### src/rtl/flash_seq.sv
// SPI-flash command sequencer: opcode, 0..3 address bytes, then LEN data bytes,
// paced one byte per shifter slot, with chip-select setup/hold and abort handling.
module flash_seq #(
  parameter int BYTE_CYCLES = 16,
  parameter int CS_SETUP    = 2,
  parameter int CS_HOLD     = 2,
  parameter int LEN_W       = 9
) (
  input  logic             clk,
  input  logic             reset,
  input  logic             start,
  input  logic             abort,
  input  logic [7:0]       opcode,
  input  logic [23:0]      addr,
  input  logic [1:0]       naddr,
  input  logic [LEN_W-1:0] len,
  input  logic             dir,
  input  logic [7:0]       wr_data,
  input  logic             wr_valid,
  output logic             wr_ready,
  output logic [7:0]       rd_data,
  output logic             rd_valid,
  output logic             busy,
  output logic             done,
  output logic             aborted,
  output logic             fws,
  output logic             frs,
  output logic [7:0]       fdata_o,
  input  logic [7:0]       fdata_i,
  output logic             fcs
);

  typedef enum logic [2:0] {S_IDLE, S_SETUP, S_CMD, S_ADDR, S_DATA, S_HOLD} state_t;

  localparam int TW = $clog2(BYTE_CYCLES + CS_HOLD + CS_SETUP + 1) + 1;
  localparam logic [TW-1:0] T_MAX   = '1;
  localparam logic [TW-1:0] T_SETUP = TW'(CS_SETUP - 1);
  localparam logic [TW-1:0] T_READY = TW'(BYTE_CYCLES - 2);
  localparam logic [TW-1:0] T_SLOT  = TW'(BYTE_CYCLES - 1);
  localparam logic [TW-1:0] T_DONE  = TW'(BYTE_CYCLES);
  localparam logic [TW-1:0] T_END   = TW'(BYTE_CYCLES + CS_HOLD - 1);

  state_t           state;
  logic [TW-1:0]    tmr;        // cycles since the last byte strobe, saturating
  logic [7:0]       opcode_q;
  logic [23:0]      addr_sr;
  logic [1:0]       addr_left;
  logic [LEN_W-1:0] len_left;
  logic             dir_q;
  logic             rd_pend;
  logic             abort_seen;

  always_ff @(posedge clk) begin
    if (reset) begin
      state      <= S_IDLE;
      tmr        <= '0;
      opcode_q   <= '0;
      addr_sr    <= '0;
      addr_left  <= '0;
      len_left   <= '0;
      dir_q      <= 1'b0;
      rd_pend    <= 1'b0;
      abort_seen <= 1'b0;
      wr_ready   <= 1'b0;
      rd_data    <= '0;
      rd_valid   <= 1'b0;
      busy       <= 1'b0;
      done       <= 1'b0;
      aborted    <= 1'b0;
      fws        <= 1'b0;
      frs        <= 1'b0;
      fdata_o    <= '0;
      fcs        <= 1'b1;
    end else begin
      // NOTE: strobes default low here so every pulse below lasts exactly one cycle.
      fws      <= 1'b0;
      frs      <= 1'b0;
      done     <= 1'b0;
      rd_valid <= frs;
      if (frs) rd_data <= fdata_i;
      if (tmr != T_MAX) tmr <= tmr + TW'(1);

      // A read slot finishes on its own, even after an abort has moved us to HOLD.
      if (rd_pend && tmr == T_SLOT) begin
        frs     <= 1'b1;
        rd_pend <= 1'b0;
      end

      case (state)
        S_IDLE: begin
          if (start) begin
            opcode_q   <= opcode;
            len_left   <= len;
            dir_q      <= dir;
            addr_left  <= naddr;
            case (naddr)
              2'd1:    addr_sr <= {addr[7:0], 16'h0000};
              2'd2:    addr_sr <= {addr[15:0], 8'h00};
              default: addr_sr <= addr;
            endcase
            aborted    <= 1'b0;
            abort_seen <= 1'b0;
            busy       <= 1'b1;
            fcs        <= 1'b0;
            tmr        <= '0;
            state      <= S_SETUP;
          end
        end

        S_SETUP: begin
          if (abort) begin
            abort_seen <= 1'b1;
            tmr        <= T_DONE;
            state      <= S_HOLD;
          end else if (tmr == T_SETUP) begin
            fws     <= 1'b1;
            fdata_o <= opcode_q;
            tmr     <= '0;
            state   <= S_CMD;
          end
        end

        S_CMD, S_ADDR, S_DATA: begin
          if (abort) begin
            abort_seen <= 1'b1;
            wr_ready   <= 1'b0;
            state      <= S_HOLD;
            // Stalled on write data: the last slot is already over.
            if (wr_ready) tmr <= T_DONE;
          end else if (state == S_DATA && !dir_q) begin
            if (wr_ready) begin
              if (wr_valid) begin
                fws      <= 1'b1;
                fdata_o  <= wr_data;
                tmr      <= '0;
                len_left <= len_left - LEN_W'(1);
                wr_ready <= 1'b0;
              end
            end else if (tmr == T_READY) begin
              if (len_left != '0) wr_ready <= 1'b1;
              else                state    <= S_HOLD;
            end
          end else if (addr_left == 2'd0 && len_left != '0 && !dir_q) begin
            // Open the write handshake one cycle early so data can strobe on the slot boundary.
            if (tmr == T_READY) begin
              wr_ready <= 1'b1;
              state    <= S_DATA;
            end
          end else if (tmr == T_SLOT) begin
            if (addr_left != 2'd0) begin
              fws       <= 1'b1;
              fdata_o   <= addr_sr[23:16];
              addr_sr   <= {addr_sr[15:0], 8'h00};
              addr_left <= addr_left - 2'd1;
              tmr       <= '0;
              state     <= S_ADDR;
            end else if (len_left != '0) begin
              fws      <= 1'b1;
              fdata_o  <= 8'hFF;
              rd_pend  <= 1'b1;
              len_left <= len_left - LEN_W'(1);
              tmr      <= '0;
              state    <= S_DATA;
            end else begin
              state <= S_HOLD;
            end
          end
        end

        S_HOLD: begin
          if (tmr == T_END) begin
            fcs     <= 1'b1;
            busy    <= 1'b0;
            done    <= 1'b1;
            aborted <= abort_seen;
            state   <= S_IDLE;
          end
        end

        default: state <= S_IDLE;
      endcase
    end
  end

endmodule

### config.mk
export PLATFORM = asap7
export DESIGN_NAME = flash_seq
export DESIGN_NICKNAME = d
export VERILOG_FILES = /design/src/rtl/flash_seq.sv
export SDC_FILE = /design/constraint.sdc
export NUM_CORES = 1
export LEC_CHECK = 0
export BUFFER_PORTS_ARGS = -buffer_cell BUFx4_ASAP7_75t_R
export CORE_ASPECT_RATIO = 1.75
export CORE_MARGIN = 2.5
export CORE_UTILIZATION = 31
export CORNER = BC
export CTS_CLUSTER_DIAMETER = 8
export DETAILED_ROUTE_END_ITERATION = 8
export PLACE_DENSITY = 0.57
export SLEW_MARGIN = 30
export SYNTH_ARGS = -nofsm -noshare
export SYNTH_HDL_FRONTEND = slang
export SYNTH_SLANG_ARGS = --single-unit
### constraint.sdc
# times in ps, capacitances in fF
create_clock -name clk -period 620 [get_ports clk]
set_input_delay 155 -clock clk [delete_from_list [all_inputs] [get_ports clk]]
set_output_delay 155 -clock clk [all_outputs]
set_load 1 [all_outputs]
[After elaboration in Yosys (flattened, before gate mapping)]
Index checks and enable logic that the tools add are counted.
Storage, ports and cells
  register bits after elaboration: 79
  output and inout port bits: 24
  word-level logic and storage cells: 187
  input port bits: 65
Operators by class
  $add $sub $neg: 3
  bitwise operators: 1
  eq/ne operators: 35
  reduce and logical (&&, ||, !) cells: 26
  mux-type cells: 103
Operators with widths (number)
  $mux W24: 6
  $pmux W24 S2: 2
  $mux W9: 9
  $mux W8: 10
  $mux W6: 13
  $mux W3: 13
  $mux W1: 34
  $ne A3 B3 Y1 const B: 7
  $ne A4 B4 Y1 const B: 5
  $ne A2 B2 Y1 const B: 9
  $pmux W6 S3: 1
  $pmux W9 S2: 1
  $reduce_and A9 Y1: 2
  $pmux W8 S2: 1
  $eq A6 B4 Y1 const B: 2
  $mux W2: 6
  $pmux W3 S4: 1
  $pmux W1 S2: 5
  $reduce_bool A2 Y1: 5
  $reduce_and A3 Y1: 3
  $reduce_bool A9 Y1: 1
  $sub A9 B1 Y9 const B: 1
  $reduce_and A8 Y1: 1
  $reduce_and A7 Y1: 1
  other kinds (23): 29

[Depth between registers and ports, before layout]
Gate-level depths: netlist of run 1.
  depth after elaboration: 10
  mapped depth: 8

[Least setup slack after synthesis of run 1]
OpenSTA, ideal clock, no wires.
  path kind: input to register
  from: input abort
  to: register state[0]
  data arrival time: 294.7 ps
  required time: 604.8 ps
  library setup time: 15.2 ps
  setup slack: 310.1 ps
  stages: 7
  buffers on the path: 1
  path through: BUFx2 > INVx1 > AND4x1 > NAND2x1 > NAND2x1 > AO21x1 > OA211x2
On the way
  word-level cells in the longest chain between the ends: 2
  elaborated cells on any way between the ends: 10
RTL lines
  start: declaration: RTL line 12  | input logic abort,
  $ne A5 B5 Y1 (no source line) (tied with other cells)
  $reduce_and A8 Y1 (no source line) / $pmux W3 S4 (equally long branches)
  end signal: assignment: RTL line 55  | state <= S_IDLE;
  end signal: assignment: RTL line 106  | state <= S_SETUP;
  end signal: assignment: RTL line 114  | state <= S_HOLD;
  end: declaration: RTL line 43  | state_t state;
Several ways; a longest one is shown, not always the timed one.
A chain may end at the register's enable or synchronous reset.

[Final worst setup path of run 1]
  from: register state[2]
  to: register len_left[4]
On the way
  word-level cells in the longest chain between the ends: 5
  elaborated cells on any way between the ends: 19
RTL lines
  parallel branches: the longest is 5 deep, another holds $reduce_and A9 Y1
  end signal: assignment: RTL line 93  | len_left <= len;
  end signal: assignment: RTL line 136  | len_left <= len_left - LEN_W'(1);
  end signal: assignment: RTL line 161  | len_left <= len_left - LEN_W'(1);
  end: declaration: RTL line 48  | logic [LEN_W-1:0] len_left;
Parallel ways; which one is timed is not known. The select of a mux whose other input is x is not followed.

==> flow_summary.toml, run 1 <==
[status]
status = "complete, no violations"

[logic_synthesis]
yosysWarningCount = 1
synthSimpleGateAreaFrac_pct = 24.0
synth.top_cell.area_share_pct = 34.5
synth.avg_cell_area_sq_um = 0.123
synth_most_common_cell = "DFFHQNx1"
ys_seq_area_share_pct = 34.5
synth-compound-area-share_pct = 32.3
ys_ff_latch = 79
synth-xor-area-share_pct = 0.481
syn_area_sq_um = 66.7
synthAdderAreaFrac_pct = 0
synthFlopType = "DFFHQNx1"
synthTopCellsByCount = "DFFHQNx1, INVx1, NAND2x1, AO21x1, OA211x2"
syn_nets = 606
synth_comb_area_leader = "compound AO/OA/AOI/OAI gates"
async_flop_share_pct = 0
ys_types = 36
netlist_instances = 541
synth.area.top_cells = "DFFHQNx1, OA211x2, NAND2x1"
synth_area_leader_cell = "DFFHQNx1"

[clock_tree]
clock_sinks = 79
cts_resized = 0
postCtsSetupBuffers = 0
cts_tree = "built"
worst_setup_hold_path_clk_slew_ps = 19
clockBufferDepth = 2
h-tree-depth = 3
clockRootBuffer = "BUFx4"
clock_latency_ps = 49
hold_buffers = 0
numCtsBuffers = 9

[placed_design]
placed_cell_area_sq_um = 77.2
portBuffers = 88
dp_hpwl_um = 1340
dp_slack_ps = 250
gp_congestion = 0.560

[sta]
fmax_mhz = 2720
hold_viol = 0
holdWs_ps = 41.0
fin_crit_sh_pct = 59.4
slew_violations = 0
worst_slack_ps = 252
tightestPinTransition_ps = 149
skew_ps = 3.60
slew_headroom_pct = 53.5
min_period_ps = 368
setup_violations = 0
fin_setup_tns_ps = 0
rsz0062_at_grt = "no"

[drt]
drt_wl_total_um = 1720
avgViaCountPerCell = 7.08
drc = 0
topRoutingLayerUsed = "M5"
ant_nets = 0
wire_per_inst_um = 2.29
drt_pass1_iterations = 4
wl_m2_um = 580
dr_wl_m4_um = 164
num_vias = 5314
m3_length_um = 865
drt_first_iter_violations = 111

[global_route]
grt_pass1_vias = 5030
grt_overflow = 0
grt_max_degree = 57
grt_pass1_wl_um = 2610
track_usage_pct = 5.11

[power]
leakagePower_nw = 48.8
power_density_nw_per_um2 = 12300
peakVddDrop_uv = 5040

[floorplanning]
top_level_ports = 89
core_sq_um = 211
die_area_sq_um = 393
fp.dieH_um = 24.4
start_util_pct = 31.6
rows = 71
chipWidth_um = 16.1

[setup_path]
crit_family = "simple AND/OR/NAND/NOR gates"
cp.required_ps = 668
path_max_fanout = 37
cp_cell_sequence = "NAND2x1 -> NAND2x2 -> AOI211x1 -> AND2x2 -> AO32x1"
end_kind = "register"
critPathBufInv = 0
cp-start-kind = "register"
regToRegSetupSlack_ps = 252
worstPathArrival_ps = 416
crit_type = "reg2reg"
cp_slowest_stage_delay_ps = 82
critical_path.slowest_cell = "AOI211x1"

[worst_hold_path]
min-delay-path-class = "reg2reg"

[cells_and_area]
stdcell_area_sq_um = 79.4
antenna_cells = 0
postLayoutCoreUtil_pct = 37.6
drive_gt1_share_pct = 37.1
seq_area_sq_um = 23.0
syn_to_final_growth_pct = 19.1
multi_input_area_sq_um = 37.9
final_nets = 669
nFillCells = 1060

[run]
cap_violations = 0
## per-layer routing
layer / global-route usage, % / vias to the layer above
M2: 9.57 / 2866
M4: 1.96 / 62
M5: 2.32 / 0
M7: 0 / -
M1: - / 2066
M6: 0 / 0
M3: 10.9 / 320
## sequential cells by signal, indices dropped and copies added (netlist names), 2 cells and up
name	count
opcode_q	8
tmr	6
addr_sr	24
fdata_o	8
len_left	9
rd_data	8
state	3
addr_left	2
## kinds of logic after synthesis
logic type	after synthesis
compound gates	183
xor+xnor	2
buf+inv	102
flops	79
simple gates	175
## path summary, 6_finish.rpt
kind	startpoint	endpoint	cells past startpoint
max	state[2]	len_left[4]	5
min	addr_sr[18]	addr_sr[18]	1
max reg2reg	state[2]	len_left[4]	5
min reg2reg	addr_sr[18]	addr_sr[18]	1
## through the flow
stage | total power [mW] | cells
6_report | 0.978 | 751
5_1_grt | 1.01 | 751
4_1_cts | 0.978 | 751
3_5_place_dp | 0.823 | 735
3_3_place_gp | 0.810 | 733
2_1_floorplan | 0.768 | 541
## cell usage in the layout, fill, tap and decap left out, drive strengths merged, types with 10 or more instances in the layout
cell type,Yosys,final
OA211,42,42
OA21,26,26
OR3,28,28
INV,64,68
DFFHQN,79,79
BUF,38,102
AO21,46,46
AO32,12,12
NOR2,25,25
AND2,23,23
OR2,10,10
AND3,24,24
AO221,23,23
NAND2,51,51
## final cells by class
| type | instances | area share (%) |
|---|---|---|
| inverters | 64 | 3.54 |
| clock inverters | 4 | 0.477 |
| repair buffers | 90 | 11.7 |
| clock buffers | 12 | 2.35 |
| well taps | 142 | 5.21 |
| multi-input cells | 360 | 47.7 |
| flip-flops and latches | 79 | 29.0 |
## worst register-to-register path, delay by kind of cell, from the launching register on
kind / cells / stage delay [ps]
AOI/OAI and AO/OA: 2 / 110
DFF: 1 / 72
and+or+nand+nor: 3 / 187
## power by group
group | switching (mW) | leakage [nW] | internal (mW)
combinational | 0.249 | 34.0 | 0.237
clock | 0.0754 | 1.94 | 0.0843
sequential | 0.0477 | 12.9 | 0.285
total | 0.372 | 48.8 | 0.606
(Power assumes the default switching activity.)
==> inputs of run 2 (changes only) <==
- ABC_AREA: not set -> 1
- clock period: 620 -> 370 ps (I/O delays scaled with it)
==> run 2 against run 1 <==
Compared with the run above:
- non-clock buffer count rose by 6
- sequential share of layout area fell by 0.83 points
- clock skew barely moved
- die area rose by 3.4%
- cell count rose by 4.7%
==> flow_summary.toml, run 2 <==
[status]
status = "complete, no violations"

[logic_synthesis]
async_flop_share_pct = 0
synthTopCellsByCount = "DFFHQNx1, INVx1, NAND2x1, AO21x1, NOR2x1"
syn_nets = 629
synthFlopType = "DFFHQNx1"
ys_types = 37
synth_most_common_cell = "DFFHQNx1"
netlist_instances = 564
synth.area.top_cells = "DFFHQNx1, AOI21x1, NAND2x1"
ys_ff_latch = 79
yosysWarningCount = 1
synth.top_cell.area_share_pct = 33.0
syn_area_sq_um = 69.8
ys_seq_area_share_pct = 33.0
synth_area_leader_cell = "DFFHQNx1"
synth.avg_cell_area_sq_um = 0.124

[sta]
fin_setup_tns_ps = 0
min_period_ps = 291
skew_ps = 3.55
setup_violations = 0
tightestPinTransition_ps = 117
slew_headroom_pct = 63.4
slew_violations = 0
fin_crit_sh_pct = 78.8
hold_viol = 0
holdWs_ps = 35.3
worst_slack_ps = 78.5
fmax_mhz = 3430
rsz0062_at_grt = "no"

[cells_and_area]
final_cell_mix = "BUFx4, DFFHQNx1, INVx1"
nFillCells = 1062
antenna_cells = 0
syn_to_final_growth_pct = 17.2
postLayoutCoreUtil_pct = 37.3
top_register = "addr_sr"
largest_register_ffs = 24
final_nets = 703
final_common_cell = "BUFx4"
drive_gt1_share_pct = 35.4
biggestRegsByFlops = "addr_sr x24, len_left x9"

[setup_path]
crit_type = "reg2reg"
worstPathArrival_ps = 337
end_kind = "register"
path_max_fanout = 21
regToRegSetupSlack_ps = 79
cp.required_ps = 416
worstRegToRegCells = 9
cp-start-kind = "register"
reg2reg_to = "len_left[7]"
reg2reg_from = "state[1]"

[power]
swShare_pct = 44.1
pwr-share-clk_pct = 10.7
p_switching_uw = 785
power_frac_seq_pct = 31.0
p_int_uw = 997
peakVddDrop_uv = 6390
pwr-share-comb_pct = 58.3
leakagePower_nw = 49.6
power_density_nw_per_um2 = 21800

[clock_tree]
numCtsBuffers = 9
h-tree-depth = 3
postCtsSetupBuffers = 0
clock_latency_ps = 49
clockBufferDepth = 2
cts_tree = "built"
clock_sinks = 79
hold_buffers = 0
clockRootBuffer = "BUFx4"
cts_resized = 0
worst_setup_hold_path_clk_slew_ps = 18

[drt]
ant_nets = 0
wire_per_inst_um = 2.05
num_vias = 5015
drt_wl_total_um = 1610
drt_first_iter_violations = 138
avgViaCountPerCell = 6.38
drt_pass1_iterations = 4
drc = 0

[worst_hold_path]
worst_hold_startpoint = "fcs"
min-delay-path-class = "reg2reg"
hold_end = "fcs"
hold_depth = 1

[global_route]
track_usage_pct = 4.94
grt_overflow = 0
grt_pass1_wl_um = 2540
grt_pass1_vias = 4866
grt_max_degree = 36

[floorplanning]
die_area_sq_um = 406
rows = 72
core_sq_um = 219
chipWidth_um = 16.3
start_util_pct = 31.8
fp.dieH_um = 24.8
top_level_ports = 89

[placed_design]
dp_slack_ps = 61.2
gp_congestion = 0.582
dp_hpwl_um = 1290
portBuffers = 88

[run]
cap_violations = 0
run 2: cell count changes after synthesis, moves of 11 or more:
cell | previous run | this run
AND3x1 | 24 | 13
OA21x2 | 26 | 42
OAI21x1 | 8 | 28
OR3x1 | 27 | 2
BUFx2 | 34 | 16
NOR2x1 | 25 | 47
OA211x2 | 42 | 9
AOI21x1 | 6 | 46
AND2x2 | 23 | 35
run 2: metal layers:
layer  track usage [%]  routed length [um]
M6                   0                   0
M2                9.17                 560
M4                2.45                 168
M7                   0                   0
M5                2.58                 100
M3                9.95                 784
run 2: how the worst max path moves through the flow:
stage | from | end | slack (ps)
floorplan | abort | addr_sr[1] | 109
global placement | abort | addr_sr[3] | 62
detailed placement | abort | addr_sr[3] | 61
CTS | state[1] | len_left[6] | 78
global route | state[2] | len_left[7] | 64
finish | state[1] | len_left[7] | 79
run 2: cell families after synthesis:
logic type                share of synthesized area (%)
AOI/OAI and AO/OA                                  32.5
and+or+nand+nor                                    25.2
DFF                                                33.0
xor gates and xnor gates                          0.460
buffers and inverters                              8.82
run 2: critical path: stages, from the launching register on:
cell,delay (ps)
DFFHQNx1,57
NAND2x2,18
NOR2x2,14
NOR2x2,33
NOR2x1,47
OAI21x1,22
NAND3x2,40
INVx1,27
NAND2x1,15
AOI21x1,8
run 2: stage by stage:
stage	power, mW	instances	area, sq um
floorplan	1.54	564	69.8
global placement	1.60	771	80.4
detailed placement	1.61	771	80.4
CTS	1.80	786	81.8
global route	1.86	786	81.8
finish	1.78	786	81.8
run 2: power groups by stage:
stage	logic [mW]	clock network, mW	registers, mW
floorplan	0.981	0	0.559
global placement	1.03	0	0.566
detailed placement	1.04	0	0.567
CTS	1.05	0.197	0.553
global route	1.09	0.206	0.558
finish	1.04	0.191	0.553
run 2: cell type report:
type                       instances  area, sq um  share of cell area (%)
sequential                        79         23.0                    28.2
inverter                          62         2.80                    3.42
multi-input combinational        390         40.6                    49.6
clock inverter                     5        0.423                   0.517
timing repair buffer              96         9.74                    11.9
tap                              144         4.20                    5.14
clock buffer                      10        0.991                    1.21
==> inputs of run 3 (changes only) <==
- clock period: 370 -> 302 ps (I/O delays scaled with it)
==> run 3 against run 2 <==
Compared with the run above:
- sequential share of layout area fell by 0.43 points
- clock power rose by 55%
- design area rose by 1.5%
- global-route usage fell by 0.055 points
- total power rose by 27%
- register-to-register slack got worse by 32 ps
==> flow_summary.toml, run 3 (same netlist as run 2, synthesis figures left out) <==
[floorplanning]
die_area_sq_um = 406
fp.dieH_um = 24.8
top_level_ports = 89
core_sq_um = 219
chipWidth_um = 16.3
rows = 72
start_util_pct = 31.8

[drt]
avgViaCountPerCell = 6.31
m3_length_um = 827
wl_m2_um = 560
wire_per_inst_um = 2.05
drt_wl_total_um = 1630
num_vias = 5017
topRoutingLayerUsed = "M5"
drt_first_iter_violations = 100
drc = 0
ant_nets = 0
drt_pass1_iterations = 4
dr_wl_m4_um = 162

[sta]
setup_violations = 0
min_period_ps = 256
fin_crit_sh_pct = 84.7
slew_headroom_pct = 76.7
fin_setup_tns_ps = 0
fmax_mhz = 3910
hold_viol = 0
skew_ps = 3.67
rsz0062_at_grt = "no"
slew_violations = 0
holdWs_ps = 35.2
tightestPinTransition_ps = 74.7

[placed_design]
portBuffers = 88
gp_congestion = 0.591
dp_hpwl_um = 1320

[cells_and_area]
largest_register_ffs = 24
antenna_cells = 0
syn_to_final_growth_pct = 19.0
biggestRegsByFlops = "addr_sr x24, len_left x9"
drive_gt1_share_pct = 36.3
top_register = "addr_sr"
nFillCells = 1085
final_cell_mix = "BUFx4, DFFHQNx1, INVx1"
multi_input_area_sq_um = 40.6
final_nets = 712
final_common_cell = "BUFx4"
seq_area_sq_um = 23.0

[global_route]
grt_pass1_vias = 4959
grt_pass1_wl_um = 2530
grt_overflow = 0
grt_max_degree = 30
track_usage_pct = 4.89

[power]
swShare_pct = 42.7
power_frac_seq_pct = 29.9
p_int_mw = 1.30
pwr-share-comb_pct = 57.0
peakVddDrop_uv = 6800
pwr-share-clk_pct = 13.1
power_density_nw_per_um2 = 27200
leakagePower_nw = 50.9
p_switching_uw = 967

[setup_path]
path_max_fanout = 17
regToRegSetupSlack_ps = 46
critical_path.slowest_cell = "DFFHQNx1"
cp-start-kind = "register"
crit_type = "reg2reg"
worstRegToRegCells = 11
reg2reg_to = "addr_sr[13]"
end_kind = "register"
cp_cell_sequence = "NAND2x2 -> INVx1 -> NAND2x1 -> AOI21x1 -> NAND2x1 -> AOI21x1 -> INVx2 -> NAND2x2 -> BUFx3 -> AOI21x1 -> OA21x2"
worstPathArrival_ps = 297
crit_start = "state[1]"
cp_slowest_stage_delay_ps = 57
critPathCapture = "addr_sr[13]"
cp.required_ps = 343
crit_top_cell = "AOI21x1"
reg2reg_from = "state[1]"

[run]
cap_violations = 0

[clock_tree]
clockRootBuffer = "BUFx4"
cts_resized = 0
clock_latency_ps = 49
numCtsBuffers = 9
clock_sinks = 79
worst_setup_hold_path_clk_slew_ps = 20
postCtsSetupBuffers = 0
hold_buffers = 0
cts_tree = "built"
h-tree-depth = 3
clockBufferDepth = 2

[worst_hold_path]
min-delay-path-class = "reg2reg"

[status]
status = "complete, no violations"
run 3: changes by cell type in the layout (fill, tap and decap cells not counted), sizes merged:
cell / change
BUF: +11
INV: -2
run 3: area by class of cell:
cell class              count  area share, %
multi-input cells         390           48.9
flip-flops and latches     79           27.7
repair buffers            105           12.6
well taps                 144           5.06
inverters                  62           3.37
clock buffers              12           2.00
clock inverters             3          0.334
run 3: per-layer routing:
metal | up-vias | track usage, %
M1 | 2071 | -
M2 | 2667 | 8.81
M3 | 231 | 10.5
M4 | 48 | 2.28
M5 | 0 | 2.11
M6 | 0 | 0
M7 | - | 0
run 3: worst min-delay path by stage:
| stage | from | endpoint | depth (start not counted) |
|---|---|---|---|
| after floorplan | addr_sr[16] | addr_sr[16] | 1 |
| after detailed placement | fcs | fcs | 1 |
| after global placement | fcs | fcs | 1 |
| after CTS | fcs | fcs | 1 |
| after global routing | addr_sr[21] | addr_sr[21] | 1 |
| final | fcs | fcs | 1 |
run 3: stage by stage:
stage	setup WS, ps	instance area, sq um	power, mW	utilization, %	instances
2_1_floorplan	58.3	69.8	1.89	-	564
3_3_place_gp	43.5	81.1	1.97	37.0	780
3_5_place_dp	40.8	81.1	1.99	37.0	780
4_1_cts	46.2	83.0	2.28	37.8	795
5_1_grt	33.1	83.0	2.35	37.8	795
6_report	46.1	83.0	2.26	37.8	795
run 3: worst max-delay path, delay by kind of cell, from the launching register on:
| kind | cells | cell delay (ps) |
|---|---|---|
| flip-flops | 1 | 57 |
| AO/OA/AOI/OAI | 4 | 56 |
| AND/OR/NAND/NOR | 4 | 76 |
| buffers and inverters | 3 | 52 |
run 3: power groups by stage:
stage / sequential, mW / combinational (mW) / clock (mW)
2_1_floorplan: 0.685 / 1.20 / 0
3_3_place_gp: 0.693 / 1.28 / 0
3_5_place_dp: 0.695 / 1.29 / 0
4_1_cts: 0.678 / 1.30 / 0.302
5_1_grt: 0.684 / 1.35 / 0.313
6_report: 0.677 / 1.29 / 0.296
